Note: the PDK is modified. The flow below ran on ASAP7 with modified .lib files, in which the cells' delays, pin capacitances and power were randomly rescaled. The results are therefore not those of the original ASAP7. The other PDK files (.lef, .gds, wire RC) are unchanged.

File: src/rtl/alu_control_dec.sv
// rtl/alu_control_dec.sv - ALU operation select decode from aluop/funct7/funct3
// Optional macro ALU_CTRL_EXT_EN enables shifts, compares and XOR; otherwise only ADD/SUB/AND/OR.
module alu_control_dec (
   input  logic       clk,
   input  logic       rst,
   input  logic [1:0] aluop,
   input  logic [6:0] funct7,
   input  logic [2:0] funct3,
   output logic [3:0] alu_control,
   output logic       illegal,
   output logic [3:0] alu_control_q,
   output logic       illegal_q,
   output logic       illegal_sticky
);

   localparam logic [3:0] ALU_AND  = 4'b0000;
   localparam logic [3:0] ALU_OR   = 4'b0001;
   localparam logic [3:0] ALU_ADD  = 4'b0010;
   localparam logic [3:0] ALU_SUB  = 4'b0110;
`ifdef ALU_CTRL_EXT_EN
   localparam logic [3:0] ALU_SLL  = 4'b0011;
   localparam logic [3:0] ALU_XOR  = 4'b0100;
   localparam logic [3:0] ALU_SRL  = 4'b0101;
   localparam logic [3:0] ALU_SLT  = 4'b0111;
   localparam logic [3:0] ALU_SRA  = 4'b1000;
   localparam logic [3:0] ALU_SLTU = 4'b1001;
`endif

   logic       f7_zero;
   logic       f7_alt;
   logic [3:0] ctrl_d;
   logic       illegal_d;
   logic [3:0] ctrl_q;
   logic       illegal_r_q;
   logic       sticky_q;
   logic       sticky_d;

   assign f7_zero = (funct7 == 7'b0000000);
   assign f7_alt  = (funct7 == 7'b0100000);

   // Load/store and branch classes never look at the funct fields, so X there cannot leak out.
   always_comb begin
      ctrl_d    = ALU_ADD;
      illegal_d = 1'b0;
      case (aluop)
         2'b00: ctrl_d = ALU_ADD;
         2'b01: ctrl_d = ALU_SUB;
         2'b10: begin
            case (funct3)
               3'b000: begin
                  if (f7_zero)     ctrl_d = ALU_ADD;
                  else if (f7_alt) ctrl_d = ALU_SUB;
                  else             illegal_d = 1'b1;
               end
`ifdef ALU_CTRL_EXT_EN
               3'b001: if (f7_zero) ctrl_d = ALU_SLL;  else illegal_d = 1'b1;
               3'b010: if (f7_zero) ctrl_d = ALU_SLT;  else illegal_d = 1'b1;
               3'b011: if (f7_zero) ctrl_d = ALU_SLTU; else illegal_d = 1'b1;
               3'b100: if (f7_zero) ctrl_d = ALU_XOR;  else illegal_d = 1'b1;
               3'b101: begin
                  if (f7_zero)     ctrl_d = ALU_SRL;
                  else if (f7_alt) ctrl_d = ALU_SRA;
                  else             illegal_d = 1'b1;
               end
`endif
               3'b110: if (f7_zero) ctrl_d = ALU_OR;  else illegal_d = 1'b1;
               3'b111: if (f7_zero) ctrl_d = ALU_AND; else illegal_d = 1'b1;
               default: illegal_d = 1'b1;
            endcase
         end
         2'b11: begin
            // Immediate forms: funct7 is part of the immediate except for shifts.
            case (funct3)
               3'b000: ctrl_d = ALU_ADD;
`ifdef ALU_CTRL_EXT_EN
               3'b001: if (f7_zero) ctrl_d = ALU_SLL; else illegal_d = 1'b1;
               3'b010: ctrl_d = ALU_SLT;
               3'b011: ctrl_d = ALU_SLTU;
               3'b100: ctrl_d = ALU_XOR;
               3'b101: begin
                  if (f7_zero)     ctrl_d = ALU_SRL;
                  else if (f7_alt) ctrl_d = ALU_SRA;
                  else             illegal_d = 1'b1;
               end
`endif
               3'b110: ctrl_d = ALU_OR;
               3'b111: ctrl_d = ALU_AND;
               default: illegal_d = 1'b1;
            endcase
         end
         default: begin
            ctrl_d    = ALU_ADD;
            illegal_d = 1'b0;
         end
      endcase
   end

   assign sticky_d = sticky_q | illegal_d;

   always_ff @(posedge clk) begin
      if (rst) begin
         ctrl_q      <= ALU_ADD;
         illegal_r_q <= 1'b0;
         sticky_q    <= 1'b0;
      end else begin
         ctrl_q      <= ctrl_d;
         illegal_r_q <= illegal_d;
         sticky_q    <= sticky_d;
      end
   end

   assign alu_control    = ctrl_d;
   assign illegal        = illegal_d;
   assign alu_control_q  = ctrl_q;
   assign illegal_q      = illegal_r_q;
   assign illegal_sticky = sticky_q;

endmodule

File: config.mk
export PLATFORM = asap7
export DESIGN_NAME = alu_control_dec
export DESIGN_NICKNAME = d
export VERILOG_FILES = /design/src/rtl/alu_control_dec.sv
export SDC_FILE = /design/constraint.sdc
export NUM_CORES = 1
export LEC_CHECK = 0
export BUFFER_PORTS_ARGS = -buffer_cell BUFx2_ASAP7_75t_R
export CORE_AREA = 2 2 6.3 6.5
export CORNER = TC
export CTS_CLUSTER_SIZE = 10
export DETAILED_ROUTE_END_ITERATION = 10
export DIE_AREA = 0 0 8.3 8.5
export SKIP_CTS_REPAIR_TIMING = 1
export SLEW_MARGIN = 20
export SYNTH_ARGS = -nofsm -noshare
export SYNTH_HDL_FRONTEND = slang
export SYNTH_SLANG_ARGS = --single-unit
export TC_NLDM_LIB_FILES = /design/modified/asap7sc7p5t_AO_RVT_TT_nldm_211120.lib /design/modified/asap7sc7p5t_INVBUF_RVT_TT_nldm_220122.lib /design/modified/asap7sc7p5t_OA_RVT_TT_nldm_211120.lib /design/modified/asap7sc7p5t_SIMPLE_RVT_TT_nldm_211120.lib /design/modified/asap7sc7p5t_SEQ_RVT_TT_nldm_220123.lib
File: constraint.sdc
# times in ps, capacitances in fF
create_clock -name clk -period 140 [get_ports clk]
set_input_delay 0 -clock clk [delete_from_list [all_inputs] [get_ports clk]]
set_output_delay 0 -clock clk [all_outputs]
set_load 10 [all_outputs]
File: asap7_excerpts/config.mk
# Some lines of asap7/config.mk
# The design's config.mk overrides what is set with ?=.
export DONT_USE_CELLS          = *x1p*_ASAP7* *xp*_ASAP7*
export DONT_USE_CELLS          += SDF* ICG*
export IO_PLACER_H             ?= M4
export IO_PLACER_V             ?= M5
export MIN_ROUTING_LAYER       ?= M2
export MIN_CLK_ROUTING_LAYER   ?= M4
export MAX_ROUTING_LAYER       ?= M7
File: asap7_excerpts/tech.lef
# Some lines of asap7/lef/asap7_tech_1x_201209.lef
LAYER M2
  TYPE ROUTING ;
  DIRECTION HORIZONTAL ;
  WIDTH 0.018 ;
  PITCH 0.045 0.036 ;
END M2
LAYER M3
  TYPE ROUTING ;
  DIRECTION VERTICAL ;
  PITCH 0.036 ;
  WIDTH 0.018 ;
END M3
LAYER M4
  TYPE ROUTING ;
  DIRECTION HORIZONTAL ;
  PITCH 0.048 ;
  WIDTH 0.024 ;
END M4
LAYER M5
  TYPE ROUTING ;
  DIRECTION VERTICAL ;
  PITCH 0.048 ;
  WIDTH 0.024 ;
END M5
LAYER M6
  TYPE ROUTING ;
  DIRECTION HORIZONTAL ;
  PITCH 0.064 ;
  WIDTH 0.032 ;
END M6
LAYER M7
  TYPE ROUTING ;
  DIRECTION VERTICAL ;
  PITCH 0.064 ;
  WIDTH 0.032 ;
  TYPE ROUTING ;
  DIRECTION VERTICAL ;
END M7
# Some lines of asap7/lef/asap7sc7p5t_28_R_1x_220121a.lef
SITE asap7sc7p5t
  CLASS CORE ;
  SIZE 0.054 BY 0.270 ;
END asap7sc7p5t
File: asap7_excerpts/setRC.tcl
# Some lines of asap7/setRC.tcl
# kohm/um and fF/um, for estimates until the routed wires are extracted.
set_layer_rc -layer M2 -resistance 4.62311E-02 -capacitance 1.84542E-01
set_layer_rc -layer M3 -resistance 3.63251E-02 -capacitance 1.53955E-01
set_layer_rc -layer M4 -resistance 2.03083E-02 -capacitance 1.89434E-01
set_layer_rc -layer M5 -resistance 1.93005E-02 -capacitance 1.71593E-01
set_layer_rc -layer M6 -resistance 1.18619E-02 -capacitance 1.76146E-01
set_layer_rc -layer M7 -resistance 1.25311E-02 -capacitance 1.47030E-01
set_wire_rc -signal -resistance 3.23151E-02 -capacitance 1.73323E-01
set_wire_rc -clock -resistance 5.13971E-02 -capacitance 1.44549E-01
File: asap7_excerpts/modified/cells.lib
/* modified .lib: these are not the original PDK's values */
/* An excerpt, not the whole library; the values are the modified ones that the flow read. Cells:
   for some kinds of gate, the type with the most instances after synthesis of run 1. Some cells of
   the worst setup path after layout of run 1 are included. Delay tables are given for some arcs of
   that path, cut to the rows and columns near its slews and loads. The other tables are samples,
   cut to their first index points. Units and nominal conditions, the same in each file, are given
   once. Other cells, attributes and tables are omitted. */
/* /design/modified/asap7sc7p5t_AO_RVT_TT_nldm_211120.lib (modified) */
library (asap7sc7p5t_AO_RVT_TT_nldm_211120) {
  delay_model : table_lookup;
  capacitive_load_unit (1,ff);
  leakage_power_unit : "1pW";
  time_unit : "1ps";
  voltage_unit : "1V";
  nom_voltage : 0.7;
  lu_table_template (delay_template_7x7_x1) {
    variable_1 : input_net_transition;
    variable_2 : total_output_net_capacitance;
  }
  cell (AO21x1_ASAP7_75t_R) {
    area : 0.08748;
    leakage_power () {
      value : 78.8665;
    }
    pin (Y) {
      direction : output;
      function : "(A1 * A2) + (B)";
      timing () {
        related_pin : "A2";
        timing_sense : positive_unate;
        timing_type : combinational;
        cell_fall (delay_template_7x7_x1) {
          index_1 ("5, 10, 20");
          index_2 ("1.44, 2.88, 5.76");
          values ( \
            "14.2453, 17.6448, 23.9152", \
            "15.1717, 18.5036, 24.7779", \
            "17.1278, 20.5191, 26.8042" \
          );
        }
      }
    }
    pin (A1) {
      direction : input;
      capacitance : 0.539344;
      rise_capacitance : 0.539344;
      fall_capacitance : 0.531055;
    }
    pin (A2) {
      direction : input;
      capacitance : 0.552919;
      rise_capacitance : 0.552919;
      fall_capacitance : 0.552522;
    }
    pin (B) {
      direction : input;
      capacitance : 0.553615;
      rise_capacitance : 0.547575;
      fall_capacitance : 0.553615;
    }
  }
}
/* /design/modified/asap7sc7p5t_INVBUF_RVT_TT_nldm_220122.lib (modified) */
library (asap7sc7p5t_INVBUF_RVT_TT_nldm_211120) {
  lu_table_template (delay_template_7x7_x1) {
    variable_1 : input_net_transition;
    variable_2 : total_output_net_capacitance;
  }
  power_lut_template (power_template_7x7_x1) {
    variable_1 : input_transition_time;
    variable_2 : total_output_net_capacitance;
  }
  cell (BUFx2_ASAP7_75t_R) {
    area : 0.0729;
    pin (Y) {
      direction : output;
      function : "A";
      timing () {
        related_pin : "A";
        timing_sense : positive_unate;
        timing_type : combinational;
        cell_rise (delay_template_7x7_x1) {
          index_1 ("5, 10");
          index_2 ("5.76, 11.52");
          values ( \
            "17.5174, 25.1578", \
            "18.7314, 26.3263" \
          );
        }
        cell_fall (delay_template_7x7_x1) {
          index_1 ("5, 10");
          index_2 ("1.44, 2.88");
          values ( \
            "12.1895, 14.2017", \
            "13.3018, 15.3283" \
          );
        }
      }
    }
    pin (A) {
      direction : input;
      capacitance : 0.464823;
      rise_capacitance : 0.464823;
      fall_capacitance : 0.46478;
    }
  }
  cell (BUFx6f_ASAP7_75t_R) {
    area : 0.1458;
    leakage_power () {
      value : 298.769;
    }
    pin (Y) {
      direction : output;
      function : "A";
      internal_power () {
        related_pin : "A";
        rise_power (power_template_7x7_x1) {
          index_1 ("5, 10, 20");
          index_2 ("2.88, 5.76, 11.52");
          values ( \
            "0.400575, 0.418721, 0.436818", \
            "0.392329, 0.409171, 0.427479", \
            "0.380778, 0.394815, 0.410527" \
          );
        }
      }
    }
    pin (A) {
      direction : input;
      capacitance : 1.0465;
      rise_capacitance : 1.04547;
      fall_capacitance : 1.0465;
    }
  }
  cell (INVx1_ASAP7_75t_R) {
    area : 0.04374;
    leakage_power () {
      value : 29.6721;
    }
    pin (Y) {
      direction : output;
      function : "!A";
      timing () {
        related_pin : "A";
        timing_sense : negative_unate;
        timing_type : combinational;
        cell_rise (delay_template_7x7_x1) {
          index_1 ("5, 10, 20");
          index_2 ("0.72, 1.44, 2.88");
          values ( \
            "5.66386, 8.06982, 12.7719", \
            "7.13348, 9.52504, 14.1966", \
            "9.50642, 12.5203, 17.355" \
          );
        }
      }
      internal_power () {
        related_pin : "A";
        rise_power (power_template_7x7_x1) {
          index_1 ("5, 10, 20");
          index_2 ("0.72, 1.44, 2.88");
          values ( \
            "0.14346, 0.147213, 0.149749", \
            "0.13716, 0.140701, 0.141785", \
            "0.134951, 0.137189, 0.141639" \
          );
        }
      }
    }
    pin (A) {
      direction : input;
      capacitance : 0.495942;
      rise_capacitance : 0.495942;
      fall_capacitance : 0.495718;
    }
  }
}
/* /design/modified/asap7sc7p5t_OA_RVT_TT_nldm_211120.lib (modified) */
library (asap7sc7p5t_OA_RVT_TT_nldm_211120) {
  lu_table_template (delay_template_7x7_x1) {
    variable_1 : input_net_transition;
    variable_2 : total_output_net_capacitance;
  }
  cell (OA21x2_ASAP7_75t_R) {
    area : 0.10206;
    leakage_power () {
      value : 94.2457;
    }
    pin (Y) {
      direction : output;
      function : "(A1 * B) + (A2 * B)";
      timing () {
        related_pin : "A1";
        timing_sense : positive_unate;
        timing_type : combinational;
        cell_rise (delay_template_7x7_x1) {
          index_1 ("5, 10, 20");
          index_2 ("1.44, 2.88, 5.76");
          values ( \
            "20.6142, 24.2184, 30.4742", \
            "22.1006, 25.7024, 31.9504", \
            "25.3357, 28.8829, 35.1418" \
          );
        }
      }
    }
    pin (A1) {
      direction : input;
      capacitance : 0.626793;
      rise_capacitance : 0.618274;
      fall_capacitance : 0.626793;
    }
    pin (A2) {
      direction : input;
      capacitance : 0.660927;
      rise_capacitance : 0.659834;
      fall_capacitance : 0.660927;
    }
    pin (B) {
      direction : input;
      capacitance : 0.647099;
      rise_capacitance : 0.647099;
      fall_capacitance : 0.638575;
    }
  }
}
/* /design/modified/asap7sc7p5t_SIMPLE_RVT_TT_nldm_211120.lib (modified) */
library (asap7sc7p5t_SIMPLE_RVT_TT_nldm_211120) {
  lu_table_template (delay_template_7x7_x1) {
    variable_1 : input_net_transition;
    variable_2 : total_output_net_capacitance;
  }
  cell (AND2x2_ASAP7_75t_R) {
    area : 0.08748;
    leakage_power () {
      value : 68.9016;
    }
    pin (Y) {
      direction : output;
      function : "(A * B)";
      timing () {
        related_pin : "A";
        timing_sense : positive_unate;
        timing_type : combinational;
        cell_rise (delay_template_7x7_x1) {
          index_1 ("5, 10, 20");
          index_2 ("1.44, 2.88, 5.76");
          values ( \
            "23.9384, 28.3526, 36.0218", \
            "25.4305, 29.8314, 37.5302", \
            "28.2745, 32.6678, 40.347" \
          );
        }
      }
    }
    pin (A) {
      direction : input;
      capacitance : 0.507492;
      rise_capacitance : 0.507492;
      fall_capacitance : 0.493608;
    }
    pin (B) {
      direction : input;
      capacitance : 0.552638;
      rise_capacitance : 0.552326;
      fall_capacitance : 0.552638;
    }
  }
  cell (NAND2x1_ASAP7_75t_R) {
    area : 0.08748;
    leakage_power () {
      value : 77.5502;
    }
    pin (Y) {
      direction : output;
      function : "(!A) + (!B)";
      timing () {
        related_pin : "A";
        timing_sense : negative_unate;
        timing_type : combinational;
        cell_rise (delay_template_7x7_x1) {
          index_1 ("5, 10, 20");
          index_2 ("0.72, 1.44, 2.88");
          values ( \
            "11.6224, 14.9423, 21.4175", \
            "13.5436, 16.9725, 23.4261", \
            "17.6408, 21.005, 27.5387" \
          );
        }
      }
    }
    pin (A) {
      direction : input;
      capacitance : 1.04959;
      rise_capacitance : 1.04959;
      fall_capacitance : 1.01121;
    }
    pin (B) {
      direction : input;
      capacitance : 1.04975;
      rise_capacitance : 1.04817;
      fall_capacitance : 1.04975;
    }
  }
  cell (NOR2x1_ASAP7_75t_R) {
    area : 0.08748;
    leakage_power () {
      value : 70.574;
    }
    pin (Y) {
      direction : output;
      function : "(!A * !B)";
      timing () {
        related_pin : "B";
        timing_sense : negative_unate;
        timing_type : combinational;
        cell_rise (delay_template_7x7_x1) {
          index_1 ("10, 20");
          index_2 ("0.72, 1.44");
          values ( \
            "6.31374, 8.27411", \
            "7.98064, 10.2864" \
          );
        }
      }
    }
    pin (A) {
      direction : input;
      capacitance : 0.971319;
      rise_capacitance : 0.934831;
      fall_capacitance : 0.971319;
    }
    pin (B) {
      direction : input;
      capacitance : 0.986665;
      rise_capacitance : 0.986665;
      fall_capacitance : 0.984269;
    }
  }
  cell (OR4x1_ASAP7_75t_R) {
    area : 0.10206;
    leakage_power () {
      value : 43.5252;
    }
    pin (Y) {
      direction : output;
      function : "(A) + (B) + (C) + (D)";
      timing () {
        related_pin : "D";
        timing_sense : positive_unate;
        timing_type : combinational;
        cell_fall (delay_template_7x7_x1) {
          index_1 ("5, 10");
          index_2 ("0.72, 1.44, 2.88");
          values ( \
            "30.4394, 33.8182, 39.2953", \
            "31.2782, 34.6465, 40.1228" \
          );
        }
      }
    }
    pin (A) {
      direction : input;
      capacitance : 0.572328;
      rise_capacitance : 0.572328;
      fall_capacitance : 0.568798;
    }
    pin (B) {
      direction : input;
      capacitance : 0.529781;
      rise_capacitance : 0.519431;
      fall_capacitance : 0.529781;
    }
    pin (C) {
      direction : input;
      capacitance : 0.525866;
      rise_capacitance : 0.515548;
      fall_capacitance : 0.525866;
    }
    pin (D) {
      direction : input;
      capacitance : 0.544543;
      rise_capacitance : 0.5326;
      fall_capacitance : 0.544543;
    }
  }
  cell (OR4x2_ASAP7_75t_R) {
    area : 0.11664;
    pin (Y) {
      direction : output;
      function : "(A) + (B) + (C) + (D)";
      timing () {
        related_pin : "D";
        timing_sense : positive_unate;
        timing_type : combinational;
        cell_fall (delay_template_7x7_x1) {
          index_1 ("5, 10, 20");
          index_2 ("1.44, 2.88");
          values ( \
            "37.7066, 41.6163", \
            "38.5821, 42.4972", \
            "40.1273, 44.0301" \
          );
        }
      }
    }
    pin (A) {
      direction : input;
      capacitance : 0.570482;
      rise_capacitance : 0.570482;
      fall_capacitance : 0.569508;
    }
    pin (B) {
      direction : input;
      capacitance : 0.529514;
      rise_capacitance : 0.518264;
      fall_capacitance : 0.529514;
    }
    pin (C) {
      direction : input;
      capacitance : 0.526391;
      rise_capacitance : 0.515467;
      fall_capacitance : 0.526391;
    }
    pin (D) {
      direction : input;
      capacitance : 0.543108;
      rise_capacitance : 0.531298;
      fall_capacitance : 0.543108;
    }
  }
  cell (TIELOx1_ASAP7_75t_R) {
    area : 0.04374;
    leakage_power () {
      value : 0.745015;
    }
    pin (L) {
      direction : output;
      function : "0";
    }
  }
}
/* /design/modified/asap7sc7p5t_SEQ_RVT_TT_nldm_220123.lib (modified) */
library (asap7sc7p5t_SEQ_RVT_TT_nldm_220123) {
  lu_table_template (delay_template_7x7) {
    variable_1 : input_net_transition;
    variable_2 : total_output_net_capacitance;
  }
  power_lut_template (passive_power_template_7x1) {
    variable_1 : input_transition_time;
  }
  cell (DFFHQNx1_ASAP7_75t_R) {
    area : 0.2916;
    leakage_power () {
      value : 151.626;
    }
    pin (QN) {
      direction : output;
      function : "IQN";
      timing () {
        related_pin : "CLK";
        timing_sense : non_unate;
        timing_type : rising_edge;
        cell_rise (delay_template_7x7) {
          index_1 ("5, 10");
          index_2 ("0.72, 1.44");
          values ( \
            "46.8856, 51.7585", \
            "48.6113, 53.4897" \
          );
        }
      }
    }
    pin (CLK) {
      direction : input;
      capacitance : 0.356052;
      rise_capacitance : 0.35585;
      fall_capacitance : 0.356052;
      internal_power () {
        when : "(!D * !QN)";
        fall_power (passive_power_template_7x1) {
          index_1 ("5, 10, 20");
          values ( \
            "0.45907, 0.456324, 0.451605" \
          );
        }
      }
    }
    pin (D) {
      direction : input;
      capacitance : 0.419117;
      rise_capacitance : 0.419117;
      fall_capacitance : 0.41678;
    }
    ff (IQN,IQNN) {
      clocked_on : "CLK";
      next_state : "!D";
    }
  }
}
(results with the modified .lib)
# --- Word-level counts from Yosys, hierarchy flattened ---
# Cells that the tools add are included.
totals:
  reg_bits: 6
  inputBits: 14
  word_cells: 28
op_classes:
  eq_ne: 6
  muxes: 13
  n_bitwise: 1
  n_reduce_logical: 5
op_table:
  columns: ["cell", "count"]
  rows:
  - ["$pmux W4 S4", 1]
  - ["$pmux W3 S3", 1]
  - ["$eq A7 B6 Y1 const B", 1]
  - ["$logic_not A7 Y1", 1]
  - ["$eq A3 B3 Y1 const B", 2]
  - ["$mux W3", 2]
  - ["$eq A2 B2 Y1 const B", 2]
  - ["$mux W1", 4]
  - ["$mux W2", 2]
  - ["$pmux W1 S2", 2]
  - ["$pmux W2 S2", 1]
  - ["$logic_not A3 Y1", 1]
  - ["$reduce_or A3 Y1", 1]
  - ["$eq A2 B1 Y1 const B", 1]
  - ["$logic_not A2 Y1", 1]
  - ["$reduce_or A2 Y1", 1]
  - ["$or A1 B1 Y1", 1]

# --- Depth between registers and ports, before layout ---
# Gate-level depths: netlist of run 1.
depth:
  ltp_word: 6
  mapped_depth: 5

# --- Worst setup path before layout of run 1 ---
# OpenSTA, ideal clock, no wires.
synth_path:
  kind: "reg-to-reg"
  start: "reg sticky_q, in the netlist illegal_sticky"
  end: "reg sticky_q, in the netlist illegal_sticky"
  setup_ps: 19.6
  arrival_ps: 118.5
  required_ps: 120.4
  setup_slack_ps: 1.9
  path_stages_with_launch: 3
  path_buffers: 0
  synth_period_minus_slack_ps: 138.1
  cell_sequence: "DFFHQNx1 > INVx1 > OA21x2"
synth_between:
  elab_chain_cells: 1
synth_rtl:
  columns: ["element", "line", "rtl"]
  rows:
  - ["from (decl)", "35", "logic sticky_q;"]
  - ["from (signal assigned)", "108", "sticky_q <= sticky_d;"]
  - ["$or A1 B1 Y1", "98", "assign sticky_d = sticky_q | illegal_d;"]
# No other way between the ends.
# A chain may end at the register's enable or synchronous reset.

# --- Worst setup path in the final report of run 1 ---
layout_path:
  start: "in funct7[4]"
  end: "out alu_control[0]"
layout_between:
  elab_chain_cells: 4
  elab_cells_between_ends: 5
  cone_classes: "4 x mux; 1 x reduce/logical"
layout_rtl:
  columns: ["element", "line", "rtl"]
  rows:
  - ["from (decl)", "7", "input logic [6:0] funct7,"]
  - ["$logic_not A7 Y1 (*)", "38", "assign f7_zero = (funct7 == 7'b0000000);"]
  - ["$mux W2 or $mux W3 (tied branches)", "66, 51", null]
  - ["$pmux W3 S3 (*)", "49", "case (funct3)"]
  - ["$pmux W4 S4 (*)", "45", "case (aluop)"]
  - ["to (decl)", "9", "output logic [3:0] alu_control,"]
# Every way passes the cells marked *; elsewhere a longest branch is shown, timed or not. The select of a mux whose other input is x is not followed.

# --- The excerpt's cells in the synthesized netlist of run 1 ---
synth_cells_by_type:
  columns: ["lib_cell", "count", "area_um2"]
  rows:
  - ["INVx1", 10, 0.437]
  - ["DFFHQNx1", 5, 1.458]
  - ["BUFx6f", 2, 0.292]
  - ["OA21x2", 2, 0.204]
  - ["OR4x1", 2, 0.204]
  - ["AND2x2", 2, 0.175]
  - ["AO21x1", 2, 0.175]
  - ["NOR2x1", 2, 0.175]
  - ["BUFx2", 2, 0.146]
  - ["OR4x2", 1, 0.117]
  - ["NAND2x1", 1, 0.087]
  - ["TIELOx1", 1, 0.044]
  - ["types not in the excerpt (6)", 8, 0.860]
  - ["all cells", 40, 4.374]

# --- Cell delays on the worst setup path of the routed design of run 1 ---
# Loads are pin plus wire capacitance. Wire resistance can move a delay away from a plain table lookup.
layout_launch:
  kind: "input-to-output"
  input_arrival_ps: 0.0
layout_arcs:
  columns: ["lib_cell", "pins", "edges", "input_wire_delay_ps", "input_slew_ps", "fanout", "load_fF", "cell_delay_ps", "t_out_ps"]
  rows:
  - ["BUFx2", "A -> Y", "fall -> fall", 0.0, 0.1, 1, 0.60, 9.9, 10.0]
  - ["OR4x1", "D -> Y", "fall -> fall", 0.0, 4.5, 2, 1.25, 32.8, 42.8]
  - ["OR4x2", "D -> Y", "fall -> fall", 0.1, 14.8, 1, 0.67, 37.2, 80.1]
  - ["AO21x1", "A2 -> Y", "fall -> fall", 0.1, 11.6, 4, 3.39, 19.8, 100.0]
  - ["NOR2x1", "B -> Y", "fall -> rise", 0.3, 18.4, 1, 0.48, 7.0, 107.2]
  - ["BUFx2", "A -> Y", "rise -> rise", 0.0, 7.7, 1, 10.22, 23.4, 130.6]
layout_capture:
  arrival_ps: 131.8
  required_ps: 140.0
  setup_slack_ps: 8.2

(results with the modified .lib)
==> results.sh, run 1 <==
export IMPL_p_switching_uw=39.5
export IMPL_grt_max_degree=5
export IMPL_crit_path_end_kind="output port"
export IMPL_slew_violations=0
export IMPL_ir_drop_uv=3130
export IMPL_route_vias_total=373
export IMPL_core_area_um2=18.2
export IMPL_dieArea_um2=70.6
export IMPL_instances_no_fill=99
export IMPL_swShare_pct=35.5
export IMPL_power_share_clock_pct=32.4
export IMPL_fin_crit_sh_pct=94.1
export IMPL_wl_per_cell_um=1.08
export IMPL_drc=0
export IMPL_pwr_density_cell_nw_per_um2=15700
export IMPL_path_clk_slew_ps=6
export IMPL_finalHoldViolCount=0
export IMPL_clock_latency_ps=21
export IMPL_hpwl_um=101
export IMPL_ant_nets=0
export IMPL_clock_sinks=5
export IMPL_power_leakage_nw=3.66
export IMPL_wl_m2_um=41
export IMPL_seq_area_um2=1.46
export IMPL_slew_limit_headroom_pct=89.2
export IMPL_finalClockSkew_ps=0
export IMPL_grt_first_pass_wirelength_um=168
export IMPL_multiInputGateArea_um2=2.00
export IMPL_grt_setup_unrepaired="no"
export IMPL_ys_seq_elements=5
export IMPL_syn_inst=40
export IMPL_cp_start_kind="input port"
export IMPL_path_class="in -> out"
export IMPL_io_buffers=22
export IMPL_wl_m4_um=20
export IMPL_fin_area_um2=7.10
export IMPL_crit_arrival_ps=132
export IMPL_rows=16
export IMPL_outcome="finished clean"
export IMPL_drt_wl_total_um=107
export IMPL_intPower_uw=72.0
export IMPL_power_frac_seq_pct=32.7
export IMPL_worst_slew_pin_slew_ps=34.4
export IMPL_die_x_um=8.30
export IMPL_initial_core_util_pct=24.0
export IMPL_drv_cap=0
export IMPL_fin_nets=82
export IMPL_fin_ws_ps=8.20
export IMPL_dp_worst_setup_slack_ps=7.90
export IMPL_synth_warnings=1
export IMPL_critPathRequiredTime_ps=140
export IMPL_overflow=0
export IMPL_clockBufferDepth=2
export IMPL_cts_htree_levels=1
export IMPL_firstDrtPassIters=2
export IMPL_yosysUniqueCellTypes=18
export IMPL_setup_violations=0
export IMPL_ctsRootBufferMaster="BUFx2"
export IMPL_final_min_clock_period_ps=132
export IMPL_gp_congestion=0.490
export IMPL_cts_made_buffers=3
export IMPL_m3_length_um=30
export IMPL_pwr_share_comb_pct=34.9
export IMPL_drive_gt1_share_pct=56.7
export IMPL_fin_tns_setup_ps=0
export IMPL_critical_path_max_fanout=4
export IMPL_placed_cell_area_um2=6.52
export IMPL_fillers=112
export IMPL_cts_tree="done"
export IMPL_area_growth_pct=62.3
export IMPL_grt_pass1_vias=386
export IMPL_hold_path_class="in -> reg"
export IMPL_yosysSeqAreaShare_pct=33.3
export IMPL_ios=25
export IMPL_grtUsageTotal_pct=2.06
export IMPL_drt_iter0_markers=4
export IMPL_synthesis_area_um2=4.37
export IMPL_diodes=0
export IMPL_fp_dieH_um=8.50
export IMPL_via_per_inst=3.77
export IMPL_place_inst=91
export IMPL_hold_ws_ps=5.11
export IMPL_max_freq_mhz=7590
export IMPL_syn_area_per_cell_um2=0.109
synthesized netlist by cell type (all sizes together):
| master | n | area share, % |
|---|---|---|
| AND2 | 3 | 7.3 |
| AND3 | 1 | 2.0 |
| AO21 | 2 | 4.0 |
| AO32 | 1 | 2.7 |
| BUF | 4 | 10 |
| DFFHQN | 5 | 33 |
| INV | 10 | 10 |
| NAND2 | 1 | 2.0 |
| NOR2 | 2 | 4.0 |
| NOR3 | 1 | 3.7 |
| OA21 | 2 | 4.7 |
| OR2 | 2 | 4.0 |
| OR3 | 2 | 4.0 |
| OR4 | 3 | 7.3 |
| TIELO | 1 | 1.0 |
sequential cells by signal (all words and copies together) (netlist names):
register,count
illegal_sticky,1
illegal_q,1
alu_control_q,3
layer usage:
layer	part of all wire (%)	GRT usage (%)
M7	0	0
M6	0	0
M5	12	2.50
M4	19	2.05
M3	28	2.68
M2	38	3.39
area by class of cell:
| class | instances | area share [%] |
|---|---|---|
| Multi-Input combinational cell | 20 | 28.1 |
| Timing Repair Buffer | 26 | 26.7 |
| Sequential cell | 5 | 20.5 |
| Tap cell | 32 | 13.1 |
| Inverter | 10 | 6.16 |
| Clock buffer | 4 | 4.11 |
| Tie cell | 2 | 1.23 |
worst paths after layout:
kind                                startpoint                to  slack (ps)  cells after the start
worst max-delay path                 funct7[4]    alu_control[0]           8                      6
worst min-delay path                       rst  alu_control_q[0]           5                      4
worst max register to register  illegal_sticky    illegal_sticky          51                      2
worst min register to register  illegal_sticky    illegal_sticky          64                      2
layout by cell type, fill, tap and decap left out:
cell | netlist | layout
BUFx2 | 2 | 30
INVx1 | 10 | 10
DFFHQNx1 | 5 | 5
OR4x1 | 2 | 2
AO21x1 | 2 | 2
NOR2x1 | 2 | 2
OR3x1 | 2 | 2
AND2x2 | 2 | 2
OR2x2 | 2 | 2
OA21x2 | 2 | 2
TIELOx1 | 1 | 2
OR4x2 | 1 | 1
AND3x1 | 1 | 1
NAND2x1 | 1 | 1
AO32x1 | 1 | 1
AND2x4 | 1 | 1
NOR3x1 | 1 | 1
power groups by stage:
stage               Sequential (mW)  Clock, mW  Combinational (mW)
floorplan                    0.0369          0              0.0295
global placement             0.0369          0              0.0380
detailed placement           0.0369          0              0.0381
CTS                          0.0365     0.0369              0.0381
global route                 0.0365     0.0399              0.0406
finish                       0.0365     0.0362              0.0389
worst max-delay path: stages:
cell and delay [ps]:
BUFx2 10, OR4x1 33, OR4x2 37, AO21x1 20
NOR2x1 7, BUFx2 23
per-stage QoR:
| step | total power [mW] | utilization (%) |
|---|---|---|
| floorplan | 0.0664 | - |
| global placement | 0.0750 | 35.8 |
| detailed placement | 0.0750 | 35.8 |
| CTS | 0.111 | 37.4 |
| global route | 0.117 | 39.0 |
| finish | 0.112 | 39.0 |
logic make-up (layout without fill, tap and decap cells):
logic type	count (synthesis)	after routing	synth area share, %
AND/OR/NAND/NOR	15	15	34.3
flip-flops	5	5	33.3
AO/OA/AOI/OAI	5	5	11.3
other	1	2	1.00
buffers and inverters	14	40	20.0
Note: power is estimated with default switching activity, not from simulation.
==> run 2: changes to the inputs <==
--- a/config.mk
+++ b/config.mk
@@ -6,11 +6,11 @@
 export NUM_CORES = 1
 export LEC_CHECK = 0
 export BUFFER_PORTS_ARGS = -buffer_cell BUFx2_ASAP7_75t_R
-export CORE_AREA = 2 2 6.3 6.5
+export CORE_AREA = 2 2 6.1 6.3
 export CORNER = TC
 export CTS_CLUSTER_SIZE = 10
 export DETAILED_ROUTE_END_ITERATION = 10
-export DIE_AREA = 0 0 8.3 8.5
+export DIE_AREA = 0 0 8.1 8.3
 export SKIP_CTS_REPAIR_TIMING = 1
 export SLEW_MARGIN = 20
 export SYNTH_ARGS = -nofsm -noshare
(results with the modified .lib)
==> results.sh, run 2 (synthesis results as in run 1) <==
export IMPL_outcome="finished clean"
export IMPL_rows=15
export IMPL_grt_max_degree=5
export IMPL_fp_dieH_um=8.30
export IMPL_finalHoldViolCount=0
export IMPL_final_min_clock_period_ps=132
export IMPL_power_leakage_nw=3.66
export IMPL_layout_commonest_cell="BUFx2"
export IMPL_pwr_density_cell_nw_per_um2=15900
export IMPL_critical_path_max_fanout=4
export IMPL_grt_first_pass_wirelength_um=167
export IMPL_firstDrtPassIters=2
export IMPL_clockBufferDepth=2
export IMPL_cts_tree="done"
export IMPL_fin_crit_sh_pct=94.5
export IMPL_p_switching_uw=40.2
export IMPL_drt_wl_total_um=107
export IMPL_reg2reg_setup_slack_ps=51
export IMPL_intPower_uw=72.0
export IMPL_fillers=97
export IMPL_path_class="in -> out"
export IMPL_worstPathCellList="BUFx2, OR4x1, OR4x2, AO21x1, NOR2x1, BUFx2"
export IMPL_cts_made_buffers=3
export IMPL_ctsRootBufferMaster="BUFx2"
export IMPL_cp_start_kind="input port"
export IMPL_ir_drop_uv=2960
export IMPL_power_frac_seq_pct=32.5
export IMPL_die_x_um=8.10
export IMPL_crit_top_cell="BUFx2"
export IMPL_power_share_clock_pct=32.6
export IMPL_fin_tns_setup_ps=0
export IMPL_crit_arrival_ps=132
export IMPL_diodes=0
export IMPL_setup_violations=0
export IMPL_clock_latency_ps=22
export IMPL_critPathRequiredTime_ps=140
export IMPL_placed_cell_area_um2=6.46
export IMPL_finalClockSkew_ps=0
export IMPL_ant_nets=0
export IMPL_overflow=0
export IMPL_io_buffers=22
export IMPL_core_area_um2=16.2
export IMPL_fin_nets=82
export IMPL_most_common_layout_cells="30 x BUFx2, 10 x INVx1, 5 x DFFHQNx1"
export IMPL_drive_gt1_share_pct=56.7
export IMPL_grt_setup_unrepaired="no"
export IMPL_worst_slew_pin_slew_ps=34.2
export IMPL_crit_family="simple AND/OR/NAND/NOR gates"
export IMPL_clock_sinks=5
export IMPL_route_vias_total=384
export IMPL_ios=25
export IMPL_wl_per_cell_um=1.10
export IMPL_hpwl_um=103
export IMPL_crit_slowest_cell="OR4x2"
export IMPL_critical_path_max_stage_delay_ps=37
export IMPL_swShare_pct=35.8
export IMPL_drt_iter0_markers=7
export IMPL_path_clk_slew_ps=6
export IMPL_hold_path_class="in -> reg"
export IMPL_grt_pass1_vias=365
export IMPL_gp_congestion=0.483
export IMPL_pwr_share_comb_pct=34.8
export IMPL_dieArea_um2=67.2
export IMPL_crit_path_end_kind="output port"
export IMPL_max_freq_mhz=7560
export IMPL_slew_violations=0
export IMPL_drv_cap=0
export IMPL_worst_path_buf_inv=2
export IMPL_via_per_inst=3.96
export IMPL_slew_limit_headroom_pct=89.3
export IMPL_area_growth_pct=61.0
export IMPL_cts_htree_levels=1
export IMPL_grtUsageTotal_pct=2.12
export IMPL_fin_area_um2=7.04
export IMPL_drc=0
export IMPL_initial_core_util_pct=27.0
export IMPL_largest_reg_flops=3
-- run 2: cell counts in the layout (fill, tap and decap cells not counted) --
Identical to the previous run, type by type.
-- run 2: per-stage QoR --
stage          setup WS (ps)  hold WS, ps  cells  total power, mW  util (%)
2_1_floorplan           1.88        -6.15     41           0.0664         -
3_3_place_gp            7.53         7.63     89           0.0750      39.9
3_5_place_dp            7.91         7.84     89           0.0751      39.9
4_1_cts                 7.44        -16.1     93            0.112      41.7
5_1_grt                 4.37         4.00     97            0.117      43.5
6_report                7.74         4.48     97            0.112      43.5
-- run 2: final timing paths --
check             cells after the start      startpoint          endpoint
setup / recovery                      6       funct7[4]    alu_control[0]
hold / removal                        4             rst  alu_control_q[0]
setup reg to reg                      2  illegal_sticky    illegal_sticky
hold reg to reg                       2  illegal_sticky    illegal_sticky
-- run 2: cell type report --
class	count	area [um2]	share of cell area, %
multi-input cells	20	2.00	28.4
repair buffers	26	1.90	26.9
flip-flops and latches	5	1.46	20.7
tie cells	2	0.0875	1.24
inverters	10	0.437	6.21
well taps	30	0.875	12.4
clock buffers	4	0.292	4.14
-- run 2: power groups by stage --
| stage | logic, mW | registers [mW] | clock network, mW |
|---|---|---|---|
| global placement | 0.0381 | 0.0369 | 0 |
| CTS | 0.0381 | 0.0365 | 0.0374 |
| global route | 0.0404 | 0.0364 | 0.0404 |
| detailed placement | 0.0381 | 0.0369 | 0 |
| finish | 0.0391 | 0.0365 | 0.0366 |
| floorplan | 0.0295 | 0.0369 | 0 |
-- run 2: per-layer routing --
layer	GRT usage [%]	vias up	wire length [um]
M1	-	173	-
M2	3.31	168	36
M3	2.92	32	37
M4	3.18	11	25
M5	1.43	0	7
M6	0	0	0
M7	0	-	0
-- run 2: worst min-delay path: cells and delay by family --
| family | cells | cell delay [ps] |
|---|---|---|
| buf+inv | 3 | 31 |
| simple gates | 1 | 7 |
==> run 3: changes to the inputs <==
--- a/config.mk
+++ b/config.mk
@@ -11,6 +11,7 @@
 export CTS_CLUSTER_SIZE = 10
 export DETAILED_ROUTE_END_ITERATION = 10
 export DIE_AREA = 0 0 8.1 8.3
+export SETUP_SLACK_MARGIN = 20.0
 export SKIP_CTS_REPAIR_TIMING = 1
 export SLEW_MARGIN = 20
 export SYNTH_ARGS = -nofsm -noshare
(results with the modified .lib)
==> results.sh, run 3 (synthesis results as in run 1) <==
export IMPL_crit_family="simple AND/OR/NAND/NOR gates"
export IMPL_grtUsageTotal_pct=2.29
export IMPL_path_class="in -> out"
export IMPL_reg2reg_setup_slack_ps=51
export IMPL_ios=25
export IMPL_setup_violations=0
export IMPL_cts_tree="done"
export IMPL_via_per_inst=4.01
export IMPL_fin_tns_setup_ps=0
export IMPL_fin_nets=83
export IMPL_layout_commonest_cell="BUFx2"
export IMPL_most_common_layout_cells="26 x BUFx2, 9 x INVx1, 5 x DFFHQNx1"
export IMPL_critPathRequiredTime_ps=140
export IMPL_initial_core_util_pct=27.0
export IMPL_dieArea_um2=67.2
export IMPL_wl_per_cell_um=1.15
export IMPL_min_from="rst"
export IMPL_min_to="alu_control_q[0]"
export IMPL_hold_depth=4
export IMPL_finalPower_uw=115
export IMPL_ant_nets=0
export IMPL_rows=15
export IMPL_diodes=0
export IMPL_fp_dieH_um=8.30
export IMPL_io_buffers=22
export IMPL_ir_drop_uv=3440
export IMPL_cp_startpoint="funct7[2]"
export IMPL_cts_made_buffers=3
export IMPL_gp_congestion=0.477
export IMPL_final_core_util_pct=45.9
export IMPL_grt_setup_unrepaired="yes"
export IMPL_outcome="finished clean"
export IMPL_worstPathCellList="BUFx2, OR4x1, OR4x2, AO21x2, NOR2x2, BUFx6f"
export IMPL_path_depth=6
export IMPL_worst_path_buf_inv=2
export IMPL_largest_reg_flops=3
export IMPL_slew_limit_headroom_pct=89.1
export IMPL_drc=0
export IMPL_critical_path_max_stage_delay_ps=33
export IMPL_power_leakage_nw=4.25
export IMPL_cp_start_kind="input port"
export IMPL_r2r_start="illegal_sticky"
export IMPL_power_share_clock_pct=32.0
export IMPL_clock_sinks=5
export IMPL_cts_htree_levels=1
export IMPL_crit_arrival_ps=118
export IMPL_firstDrtPassIters=2
export IMPL_route_vias_total=393
export IMPL_crit_slowest_cell="OR4x1"
export IMPL_finalHoldViolCount=0
export IMPL_slew_violations=0
export IMPL_p_switching_uw=41.0
export IMPL_grt_pass1_vias=386
export IMPL_intPower_uw=73.8
export IMPL_final_min_clock_period_ps=118
export IMPL_crit_path_end_kind="output port"
export IMPL_fin_crit_sh_pct=84.6
export IMPL_ctsRootBufferMaster="BUFx2"
export IMPL_pwr_share_comb_pct=36.2
export IMPL_die_x_um=8.10
export IMPL_core_area_um2=16.2
export IMPL_drv_cap=0
export IMPL_drive_gt1_share_pct=61.8
export IMPL_grt_max_degree=5
export IMPL_hpwl_um=104
export IMPL_critical_path_max_fanout=4
export IMPL_path_clk_slew_ps=7
export IMPL_power_frac_seq_pct=31.9
export IMPL_area_growth_pct=69.7
export IMPL_clockBufferDepth=2
export IMPL_finalClockSkew_ps=0
export IMPL_drt_wl_total_um=113
export IMPL_overflow=0
export IMPL_max_freq_mhz=8450
export IMPL_drt_iter0_markers=3
export IMPL_pwr_density_cell_nw_per_um2=15500
export IMPL_swShare_pct=35.7
export IMPL_worst_slew_pin_slew_ps=34.8
export IMPL_rr_worst_depth=2
export IMPL_grt_first_pass_wirelength_um=179
export IMPL_hold_path_class="in -> reg"
export IMPL_reg2reg_to="illegal_sticky"
export IMPL_clock_latency_ps=22
## run 3: cell count changes in the layout (fill, tap and decap cells not counted), sizes merged
cell  before  now
BUF       30   31
## run 3: layout make-up
type	count	area, um2
Clock buffer	4	0.292
Fill cell	98	8.76
Inverter	10	0.452
Multi-Input combinational cell	20	2.07
Sequential cell	5	1.46
Tap cell	30	0.875
Tie cell	2	0.0875
Timing Repair Buffer	27	2.19
## run 3: power groups by stage
stage	sequential [mW]	clock (mW)	combinational, mW
2_1_floorplan	0.0370	0	0.0297
3_3_place_gp	0.0371	0	0.0383
3_5_place_dp	0.0371	0	0.0385
4_1_cts	0.0366	0.0374	0.0385
5_1_grt	0.0366	0.0404	0.0430
6_report	0.0366	0.0367	0.0415
## run 3: tightest hold or removal path: cells and delay by family
| kind | cells | cell delay (ps) |
|---|---|---|
| buf+inv | 3 | 31 |
| simple gates | 1 | 6 |
## run 3: metrics by stage
step           hold slack (ps)  area (um2)  worst slack, ps  std cells
2_1_floorplan            -6.15        4.49             17.6         41
4_1_cts                  -15.7        6.82             7.98         93
3_5_place_dp              8.35        6.53             8.59         89
3_3_place_gp              8.27        6.53             8.29         89
5_1_grt                   3.21        7.42             18.5         98
6_report                  3.95        7.42             21.6         98
## run 3: worst max path at each step
| stage | endpoint | slack [ps] |
|---|---|---|
| after floorplan | illegal_sticky | 18 |
| after global placement | alu_control[0] | 8 |
| after detailed placement | alu_control[0] | 9 |
| after CTS | alu_control[0] | 8 |
| after global routing | alu_control[0] | 19 |
| final | alu_control[0] | 22 |
## run 3: routing by layer
metal	up-vias	global-route usage, %	routed length, um
M1	175	-	-
M2	177	3.26	37
M3	29	3.20	38
M4	12	2.94	24
M5	0	2.36	11
M6	0	0	0
M7	-	0	0
